<file path="src/rtl/controller_sequencer.sv">
// Bus-master sequencer: a six-state one-hot ring (T1..T6) and an opcode decoder
// that produce the load/send strobes for the shared 8-bit bus.
module controller_sequencer (
   input  logic       i_clock,
   input  logic       i_reset_n,
   input  logic       i_enable,
   input  logic [3:0] i_instruction,
   output logic [5:0] o_t_state,
   output logic       o_halt,
   output logic       o_pc_increment,
   output logic       o_pc_send,
   output logic       o_mar_load,
   output logic       o_ram_send,
   output logic       o_ir_load,
   output logic       o_ir_send,
   output logic       o_a_load,
   output logic       o_a_send,
   output logic       o_b_load,
   output logic       o_alu_subtract,
   output logic       o_alu_send,
   output logic       o_out_load
);

   localparam logic [3:0] OPCODE_LDA = 4'h0;
   localparam logic [3:0] OPCODE_ADD = 4'h1;
   localparam logic [3:0] OPCODE_SUB = 4'h2;
   localparam logic [3:0] OPCODE_OUT = 4'hE;
   localparam logic [3:0] OPCODE_HLT = 4'hF;

   typedef enum logic [5:0] {
      T1 = 6'b000001,
      T2 = 6'b000010,
      T3 = 6'b000100,
      T4 = 6'b001000,
      T5 = 6'b010000,
      T6 = 6'b100000
   } ring_e;

   ring_e ring_q, ring_d;
   logic  halt_q, halt_d;
   logic  active;

   always_ff @(posedge i_clock) begin
      if (!i_reset_n) begin
         ring_q <= T1;
         halt_q <= 1'b0;
      end else begin
         ring_q <= ring_d;
         halt_q <= halt_d;
      end
   end

   always_comb begin
      ring_d = ring_q;
      halt_d = halt_q;
      if (i_enable && !halt_q) begin
         // HLT parks the ring at T4; only reset leaves this condition.
         if (ring_q == T4 && i_instruction == OPCODE_HLT) begin
            halt_d = 1'b1;
         end else begin
            case (ring_q)
               T1:      ring_d = T2;
               T2:      ring_d = T3;
               T3:      ring_d = T4;
               T4:      ring_d = T5;
               T5:      ring_d = T6;
               T6:      ring_d = T1;
               default: ring_d = T1;
            endcase
         end
      end
   end

   assign active = i_reset_n & i_enable & ~halt_q;

   always_comb begin
      o_pc_increment = 1'b0;
      o_pc_send      = 1'b0;
      o_mar_load     = 1'b0;
      o_ram_send     = 1'b0;
      o_ir_load      = 1'b0;
      o_ir_send      = 1'b0;
      o_a_load       = 1'b0;
      o_a_send       = 1'b0;
      o_b_load       = 1'b0;
      o_alu_subtract = 1'b0;
      o_alu_send     = 1'b0;
      o_out_load     = 1'b0;
      if (active) begin
         case (ring_q)
            T1: begin
               o_pc_send  = 1'b1;
               o_mar_load = 1'b1;
            end
            T2: o_pc_increment = 1'b1;
            T3: begin
               o_ram_send = 1'b1;
               o_ir_load  = 1'b1;
            end
            T4: begin
               if (i_instruction == OPCODE_LDA || i_instruction == OPCODE_ADD ||
                   i_instruction == OPCODE_SUB) begin
                  o_ir_send  = 1'b1;
                  o_mar_load = 1'b1;
               end else if (i_instruction == OPCODE_OUT) begin
                  o_a_send   = 1'b1;
                  o_out_load = 1'b1;
               end
            end
            T5: begin
               if (i_instruction == OPCODE_LDA) begin
                  o_ram_send = 1'b1;
                  o_a_load   = 1'b1;
               end else if (i_instruction == OPCODE_ADD || i_instruction == OPCODE_SUB) begin
                  o_ram_send     = 1'b1;
                  o_b_load       = 1'b1;
                  o_alu_subtract = (i_instruction == OPCODE_SUB);
               end
            end
            T6: begin
               if (i_instruction == OPCODE_ADD || i_instruction == OPCODE_SUB) begin
                  o_alu_send     = 1'b1;
                  o_a_load       = 1'b1;
                  o_alu_subtract = (i_instruction == OPCODE_SUB);
               end
            end
            default: ;
         endcase
      end
   end

   assign o_t_state = ring_q;
   assign o_halt    = halt_q;

endmodule

</file>
<file path="config.mk">
export PLATFORM = ihp-sg13g2
export DESIGN_NAME = controller_sequencer
export DESIGN_NICKNAME = d
export VERILOG_FILES = /design/src/rtl/controller_sequencer.sv
export SDC_FILE = /design/constraint.sdc
export NUM_CORES = 1
export LEC_CHECK = 0
export BUFFER_PORTS_ARGS = -buffer_cell sg13g2_buf_1
export CAP_MARGIN = 20
export CORE_AREA = 20 20 83 86
export DETAILED_ROUTE_END_ITERATION = 6
export DIE_AREA = 0 0 103 106
export PLACE_DENSITY_LB_ADDON = 0.15
export RECOVER_POWER = 100
export SETUP_SLACK_MARGIN = 0.02
export SLEW_MARGIN = 20
export SYNTH_ARGS = -nofsm -noshare
export SYNTH_HDL_FRONTEND = slang
export SYNTH_SLANG_ARGS = --single-unit
export TNS_END_PERCENT = 100
</file>
<file path="constraint.sdc">
create_clock -name i_clock -period 2.3 [get_ports i_clock]
set_input_delay 0.345 -clock i_clock [delete_from_list [all_inputs] [get_ports i_clock]]
set_output_delay 0.345 -clock i_clock [all_outputs]
set_load 0.01 [all_outputs]
</file>
==> results of run 1 <==
state kept, by name (all words and copies together), names as in the netlist:
| name | flops |
|---|---|
| o_halt | 1 |
| o_t_state | 6 |
worst max-delay path by stage:
stage / from / endpoint / slack (ns) / depth (start not counted)
floorplan: i_reset_n / o_mar_load / 1.01 / 4
global placement: i_reset_n / o_ram_send / 0.72 / 6
detailed placement: i_reset_n / o_ram_send / 0.68 / 6
CTS: i_reset_n / o_ram_send / 0.68 / 6
global route: i_reset_n / o_ram_send / 0.53 / 6
finish: i_reset_n / o_mar_load / 0.68 / 6
stage by stage:
step / utilization (%) / cell area (µm²)
3_5_place_dp: 33.3 / 1260
6_report: 33.8 / 1270
2_1_floorplan: - / 1100
5_1_grt: 33.8 / 1270
3_3_place_gp: 33.3 / 1260
4_1_cts: 34.1 / 1290
cell usage after synthesis:
master | number | share of area [%]
buf_1 | 1 | 0.68
or4_2 | 1 | 1.5
or2_1 | 1 | 0.85
nand2_1 | 6 | 4.1
nand2b_2 | 1 | 1.4
mux2_1 | 1 | 1.7
dfrbpq_1 | 7 | 32
and2_1 | 6 | 5.1
nor2_1 | 8 | 5.5
tiehi | 1 | 0.68
nor2_2 | 1 | 1.0
nor4_1 | 1 | 1.0
inv_1 | 5 | 2.6
o21ai_1 | 10 | 8.5
nor4_2 | 1 | 2.1
nand3_1 | 3 | 2.6
nor2b_1 | 7 | 6.0
nand2b_1 | 3 | 2.6
and3_1 | 1 | 1.2
nor3_1 | 3 | 2.6
a21oi_1 | 6 | 5.1
and4_1 | 1 | 1.4
or3_2 | 2 | 2.7
nand3b_1 | 3 | 3.6
buf_8 | 1 | 2.2
a22oi_1 | 1 | 1.0
power by group through the flow:
stage          combinational, mW  sequential, mW  clock, mW
2_1_floorplan             0.0193           0.173          0
3_3_place_gp              0.0309           0.173          0
3_5_place_dp              0.0308           0.173          0
4_1_cts                   0.0310           0.171     0.0600
5_1_grt                   0.0344           0.171     0.0652
6_report                  0.0303           0.171     0.0589
layout make-up:
type | count | share of cell area, %
Clock inverter | 1 | 0.427
Inverter | 5 | 2.14
Clock buffer | 3 | 2.14
Multi-Input combinational cell | 67 | 50.1
Timing Repair Buffer | 25 | 14.2
Tie cell | 7 | 3.99
Sequential cell | 7 | 26.9
cell usage in the layout, fill, tap and decap left out, types with 3 or more instances in the layout:
cell       n
nor3_1     3
tiehi      7
buf_2      3
nand2b_1   3
nor2b_1    7
and2_1     6
a21oi_1    6
inv_1      6
nand3b_1   3
nor2_1     9
nand3_1    3
buf_1     25
o21ai_1   10
dfrbpq_1   7
nand2_1    6
metal layers:
metal   global-route usage (%)  part of all wire [%]  up-vias
Metal3                    5.53                    45        6
Metal2                    8.87                    54      270
Metal5                       0                     0        -
Metal4                       0                  0.90        0
Metal1                       -                     -      343
critical path: cells and delay by family:
kind / cells / cell delay, ns
buf+inv: 2 / 0.23
simple gates: 3 / 0.59
compound gates: 1 / 0.11
cells by family (layout without fill, tap and decap cells):
kind of cell	after synthesis	in the layout	share of synthesized area, %
other	1	7	0.684
DFF	7	7	32.3
buffers and inverters	7	34	5.47
AOI/OAI and AO/OA	17	17	14.7
and+or+nand+nor	49	49	45.1
muxes	1	1	1.71
==> results.py, run 1 <==
metrics = {
    "clock_network": {
        "cts_tree": "done",
        "ctsRootBufferMaster": "buf_2",
        "ctsHoldBuffers": 0,
        "cts_resized": 0,
        "postCtsSetupRepairBufs": 0,
        "clk_path_buf_depth": 2,
        "clock_sinks": 7,
        "path_clk_slew_ns": 0.06,
        "insertion_delay_ns": 0.16,
        "htreeDepth": 1,
        "cts_made_buffers": 3,
    },
    "logic_synthesis": {
        "ys_seq_area_share_pct": 32.3,
        "netlist_area_mm2": 0.00106,
        "synth_seq_cells": 7,
        "synth_cell_types": 26,
        "netlist_instances": 82,
        "yosysWarnings": 1,
        "synth_area_per_cell_um2": 12.9,
    },
    "routing": {
        "num_vias": 619,
        "drtPass1Iterations": 4,
        "wl_per_cell_um": 22.3,
        "wl_metal2_mm": 1.39,
        "dr_wl_metal4_um": 23,
        "wl_metal3_mm": 1.15,
        "drc": 0,
        "wl_mm": 2.56,
        "viasPerCell": 5.38,
        "first_iter_violations": 45,
        "ant_nets": 0,
    },
    "global_route": {
        "grt_pass1_wl_mm": 4.07,
        "grt_max_degree": 9,
        "grt_pass1_vias": 653,
        "grt_usage_pct": 3.48,
        "grt-ovfl-total": 0,
        "antenna_found_initial": 0,
    },
    "cells_and_area": {
        "antennaDiodeCount": 0,
        "regArea_um2": 343,
        "syn2layout_area_growth_pct": 20.0,
        "multi_input_area_um2": 639,
        "final_nets": 123,
        "drive_above_1_share_pct": 6.09,
        "finalNonFillerCells": 115,
        "fillers": 273,
    },
    "setup_path": {
        "cp.arrival_ns": 1.27,
        "r2r_slack_ns": 0.98,
        "end_kind": "primary output",
        "startpoint_type": "primary input",
        "path_cells": "buf_1 -> nand3b_1 -> nor3_1 -> nand2b_1 -> o21ai_1 -> buf_1",
        "cp_slowest_cell": "nor3_1",
        "critPathMaxStageDelay_ns": 0.24,
        "critPathRequiredTime_ns": 1.96,
        "reg2reg_to": "o_t_state[3]",
        "r2r_cells": 4,
        "critPathKind": "primary input to primary output",
        "crit_path_frequent_cell": "buf_1",
        "critPathMaxFanout": 6,
        "r2r-start": "o_t_state[4]",
    },
    "timing": {
        "fmax_ghz": 0.618,
        "hold_violations": 0,
        "fin_worst_skew_ns": 0.00815,
        "worst_pin_slew_ns": 0.392,
        "final.setup.tns_ns": 0,
        "fin_crit_sh_pct": 70.4,
        "min_period_ns": 1.62,
        "setup_viol": 0,
        "layout_setup_ws_ns": 0.682,
        "slew_headroom_pct": 84.4,
        "drv_fanout": 0,
        "whs_ns": 0.313,
        "drv_slew": 0,
        "grt_setup_unrepaired": "false",
    },
    "placement": {
        "place.gp.congestion": 0.499,
        "port_buffers": 25,
        "pre_cts_slack_ns": 0.680,
        "dp.cells": 111,
        "dp_hpwl_mm": 2.13,
    },
    "run_status": {
        "run_status": "finished clean",
    },
    "power": {
        "pwr-share-seq_pct": 65.7,
        "clockPowerShare_pct": 22.7,
        "power.switching_mw": 0.0538,
        "powerDensity_mw_per_mm2": 204,
        "p_leak_nw": 156,
        "intPower_mw": 0.206,
        "finalPower_mw": 0.260,
        "worst_ir_drop_vdd_mv": 0.812,
        "switching_share_pct": 20.7,
        "combPwrFrac_pct": 11.7,
    },
    "die": {
        "io_pins": 26,
        "die_h_um": 106,
        "nWellTaps": 0,
        "core-area_mm2": 0.00377,
        "num_rows": 16,
        "dieArea_mm2": 0.0109,
        "die_w_um": 103,
        "initial_core_util_pct": 28.1,
    },
    "run": {
        "max-cap-violations": 0,
    },
    "min_path": {
        "holdCritPathClass": "flop to flop",
        "hold_end": "o_halt",
        "holdPathStages": 2,
        "hp-start": "o_halt",
    },
}
No activity file was read; power rests on OpenSTA's default activity.
==> run 2: changes to the inputs <==
Clock period 2.3 ns to 1.4 ns, I/O delays scaled along.
==> run 2 against run 1 <==
Against the previous run:
- clock skew fell by 0.0054 ns
- setup slack lost 0.53 ns
- via count increased by 2.6%
- register-to-register slack got worse by 0.75 ns
- sequential power is 64% higher
- first-iteration DRC count is 6.7% lower
- clock power is 58% higher
- worst hold slack worse by 0.037 ns
- core utilization rose by 2.0 points
- global-route usage rose by 0.13 points
- cell count rose by 6.1%
- critical endpoint is now o_a_load
- largest cell class unchanged
==> results.py, run 2 (same netlist as run 1, synthesis figures left out) <==
metrics = {
    "run_status": {
        "run_status": "finished clean",
    },
    "power": {
        "p_leak_nw": 153,
        "powerDensity_mw_per_mm2": 320,
        "worst_ir_drop_vdd_mv": 2.61,
    },
    "placement": {
        "port_buffers": 25,
        "dp_hpwl_mm": 2.16,
        "place.gp.congestion": 0.494,
    },
    "timing": {
        "final.setup.tns_ns": 0,
        "worst_pin_slew_ns": 0.192,
        "fin_worst_skew_ns": 0.00278,
        "whs_ns": 0.277,
        "fmax_ghz": 0.801,
        "hold_violations": 0,
        "fin_crit_sh_pct": 89.2,
        "drv_slew": 0,
        "drv_fanout": 0,
        "setup_viol": 0,
        "min_period_ns": 1.25,
        "slew_headroom_pct": 92.3,
        "grt_setup_unrepaired": "false",
    },
    "cells_and_area": {
        "antennaDiodeCount": 0,
        "layout_common_cells": "buf_1 (30), o21ai_1 (10), nor2_1 (9)",
        "largest_reg_flops": 6,
        "drive_above_1_share_pct": 9.02,
        "fillers": 266,
        "syn2layout_area_growth_pct": 27.0,
        "final_common_cell": "buf_1",
        "final_nets": 130,
    },
    "routing": {
        "ant_nets": 0,
        "first_iter_violations": 42,
        "drtPass1Iterations": 4,
        "drc": 0,
        "viasPerCell": 5.20,
        "wl_per_cell_um": 21.6,
        "num_vias": 635,
        "wl_mm": 2.64,
    },
    "setup_path": {
        "critPathMaxFanout": 8,
        "cp_slowest_cell": "dfrbpq_1",
        "cp_top_family": "simple AND/OR/NAND/NOR gates",
        "crit_buf_inv": 2,
        "r2r_slack_ns": 0.23,
        "end_kind": "primary output",
        "cp.arrival_ns": 1.04,
        "startpoint_type": "flop",
        "critPathMaxStageDelay_ns": 0.25,
        "crit_path_frequent_cell": "buf_1",
        "path_cells": "nor4_2 -> buf_1 -> and2_1 -> a22oi_1 -> a21oi_1 -> buf_1",
        "critPathRequiredTime_ns": 1.19,
        "critPathKind": "flop to primary output",
    },
    "global_route": {
        "antenna_found_initial": 0,
        "grt_pass1_wl_mm": 4.19,
        "grt-ovfl-total": 0,
        "grt_max_degree": 9,
        "grt_usage_pct": 3.60,
        "grt_pass1_vias": 630,
    },
    "clock_network": {
        "cts_made_buffers": 3,
        "clk_path_buf_depth": 2,
        "cts_tree": "done",
        "htreeDepth": 1,
        "clock_sinks": 7,
        "insertion_delay_ns": 0.15,
        "ctsRootBufferMaster": "buf_2",
        "path_clk_slew_ns": 0.05,
    },
    "die": {
        "num_rows": 16,
        "initial_core_util_pct": 28.1,
        "die_h_um": 106,
        "core-area_mm2": 0.00377,
        "die_w_um": 103,
        "dieArea_mm2": 0.0109,
        "nWellTaps": 0,
        "io_pins": 26,
    },
    "min_path": {
        "holdCritPathClass": "primary input to flop",
    },
    "run": {
        "max-cap-violations": 0,
    },
}
run 2: area by class of cell:
type / count / area, µm² / share of cell area, %
clock buffers: 3 / 27.2 / 2.02
clock inverters: 1 / 5.44 / 0.404
inverters: 5 / 27.2 / 2.02
multi-input cells: 67 / 653 / 48.5
flip-flops and latches: 7 / 343 / 25.4
tie cells: 7 / 50.8 / 3.77
repair buffers: 32 / 241 / 17.9
run 2: tightest hold or removal path, cell delays in order:
cell and delay, ns:
buf_1 0.08, a21oi_1 0.07, nor2_1 0.03
run 2: final timing paths:
path | endpoint | depth (start not counted) | from
setup / recovery | o_a_load | 6 | o_t_state[2]
hold / removal | o_halt | 3 | i_enable
setup reg to reg | o_t_state[1] | 5 | o_t_state[2]
hold reg to reg | o_halt | 2 | o_halt
run 2: repair_timing:
action                     in CTS  in global routing
hold buffers                    0                  0
setup endpoints to repair       0                  5
setup buffers                   0                  5
resized for setup               0                  1
run 2: power by group:
part	internal [mW]	switching, mW
clock	0.0445	0.0487
combinational	0.0237	0.0328
sequential	0.274	0.00675
run 2: per-stage QoR:
| stage | instance area (µm²) | power [mW] | instances | setup slack, ns | util (%) |
|---|---|---|---|---|---|
| 2_1_floorplan | 1100 | 0.316 | 88 | 0.350 | - |
| 3_3_place_gp | 1270 | 0.337 | 113 | 0.245 | 33.7 |
| 3_5_place_dp | 1270 | 0.336 | 113 | 0.230 | 33.7 |
| 4_1_cts | 1300 | 0.430 | 117 | 0.0828 | 34.5 |
| 5_1_grt | 1350 | 0.452 | 122 | 0.0392 | 35.7 |
| 6_report | 1350 | 0.431 | 122 | 0.151 | 35.7 |
run 2: per-layer routing:
| layer | GRT usage, % | vias up | routed length, µm |
|---|---|---|---|
| Metal2 | 9.75 | 271 | 1540 |
| Metal3 | 5.33 | 4 | 1080 |
| Metal5 | 0 | - | 0 |
| Metal4 | 0 | 0 | 9 |
| Metal1 | - | 360 | - |
==> run 3: changes to the inputs <==
Clock period 1.4 ns to 1.2 ns, I/O delays scaled along.
==> run 3 against run 2 <==
Against the previous run:
- count of clock-buffer cells in the layout did not move
- clock skew rose by 0.0015 ns
- sequential cell count did not move
- global-route usage rose by 0.22 points
- critical path depth did not move
- clock power rose by 19%
- routed wire length rose by 11%
- sequential power rose by 17%
- via count rose by 13%
- critical endpoint is now o_ram_send
- highest routed layer unchanged
==> results.py, run 3 (same netlist as run 1, synthesis figures left out) <==
metrics = {
    "run_status": {
        "run_status": "finished clean",
    },
    "global_route": {
        "grt_pass1_vias": 710,
        "grt-ovfl-total": 0,
        "grt_pass1_wl_mm": 4.56,
        "antenna_found_initial": 0,
        "grt_max_degree": 9,
        "grt_usage_pct": 3.82,
    },
    "placement": {
        "pre_cts_slack_ns": 0.114,
        "place_area_mm2": 0.00130,
        "dp_hpwl_mm": 2.20,
        "place.gp.congestion": 0.497,
        "port_buffers": 25,
    },
    "setup_path": {
        "end_kind": "primary output",
        "critPathKind": "flop to primary output",
        "crit_buf_inv": 2,
        "cp.arrival_ns": 0.98,
        "cp_slowest_cell": "dfrbpq_2",
        "critPathRequiredTime_ns": 1.02,
        "cp_top_family": "simple AND/OR/NAND/NOR gates",
        "r2r_slack_ns": 0.08,
        "critPathMaxStageDelay_ns": 0.22,
        "path_cells": "buf_8 -> nor4_2 -> and2_1 -> nand2b_1 -> o21ai_1 -> buf_2",
        "critPathMaxFanout": 5,
        "startpoint_type": "flop",
    },
    "clock_network": {
        "clk_path_buf_depth": 2,
        "ctsRootBufferMaster": "buf_2",
        "clock_sinks": 7,
        "insertion_delay_ns": 0.15,
        "cts_made_buffers": 3,
        "ctsHoldBuffers": 0,
        "path_clk_slew_ns": 0.05,
        "htreeDepth": 1,
        "cts_tree": "done",
    },
    "timing": {
        "setup_viol": 0,
        "layout_setup_ws_ns": 0.0422,
        "worst_pin_slew_ns": 0.178,
        "drv_slew": 0,
        "fmax_ghz": 0.864,
        "fin_crit_sh_pct": 96.5,
        "hold_violations": 0,
        "min_period_ns": 1.16,
        "slew_headroom_pct": 92.9,
        "drv_fanout": 0,
        "grt_setup_unrepaired": "true",
        "fin_worst_skew_ns": 0.00424,
        "final.setup.tns_ns": 0,
    },
    "die": {
        "die_w_um": 103,
        "die_h_um": 106,
        "dieArea_mm2": 0.0109,
        "initial_core_util_pct": 28.1,
        "core-area_mm2": 0.00377,
        "num_rows": 16,
        "nWellTaps": 0,
        "io_pins": 26,
    },
    "cells_and_area": {
        "multi_input_area_um2": 711,
        "antennaDiodeCount": 0,
        "final_area_mm2": 0.00155,
        "largest_reg_flops": 6,
        "final_common_cell": "buf_1",
        "drive_above_1_share_pct": 31.9,
        "fillers": 262,
        "final_nets": 143,
        "syn2layout_area_growth_pct": 45.8,
        "layout_common_cells": "buf_1 (27), buf_2 (20), o21ai_1 (10)",
        "regArea_um2": 352,
    },
    "routing": {
        "drtPass1Iterations": 4,
        "num_vias": 720,
        "wl_mm": 2.92,
        "wl_per_cell_um": 21.6,
        "drc": 0,
        "first_iter_violations": 42,
        "viasPerCell": 5.33,
        "ant_nets": 0,
    },
    "power": {
        "worst_ir_drop_vdd_mv": 1.79,
        "powerDensity_mw_per_mm2": 341,
        "p_leak_nw": 142,
    },
    "min_path": {
        "holdCritPathClass": "primary input to flop",
    },
    "run": {
        "max-cap-violations": 0,
    },
}
## run 3: timing repair
item                                    4_1_cts  5_1_grt
hold endpoints to repair                      0        0
pin swaps                                     4        5
gates cloned                                  0        0
setup buffers                                 8        6
endpoints found under the setup margin        9       16
resized for setup                            10       23
## run 3: through the flow
stage               util (%)  hold WS, ns  std cells  power [mW]
global placement        34.4        0.296        117       0.395
finish                  41.0        0.231        135       0.527
detailed placement      34.4        0.291        117       0.395
global route            41.0        0.239        135       0.555
CTS                     37.9        0.226        129       0.518
floorplan                  -        0.289         88       0.369
## run 3: per-layer routing
layer,vias to the layer above,global-route usage [%],routed length (µm)
Metal1,384,-,-
Metal2,325,9.61,1650
Metal3,11,6.19,1220
Metal4,0,0,51
Metal5,-,0,0
## run 3: layout make-up
type / count / share of cell area [%]
Clock buffer: 3 / 1.76
Tie cell: 7 / 3.28
Timing Repair Buffer: 45 / 24.2
Multi-Input combinational cell: 67 / 46.0
Sequential cell: 7 / 22.7
Inverter: 5 / 1.76
Clock inverter: 1 / 0.352
## run 3: worst register-to-register path: cells and delay by family, from the launching register on
family                 cells  stage delay (ns)
buffers and inverters      2             0.21
flip-flops                 1             0.22
multiplexers               1             0.13
AND/OR/NAND/NOR            3             0.45
## run 3: worst paths after layout
| check | depth (start not counted) | from | to |
|---|---|---|---|
| worst min register to register | 2 | o_halt | o_halt |
| worst max-delay path | 6 | o_t_state[0] | o_ram_send |
| worst min-delay path | 3 | i_enable | o_halt |
| worst max register to register | 6 | o_t_state[1] | o_t_state[3] |
## run 3: power by group
part	switching, mW	internal [mW]	total, mW
Clock	0.0590	0.0520	0.111
Sequential	0.00699	0.322	0.329
Combinational	0.0456	0.0412	0.0868
Total	0.112	0.415	0.527
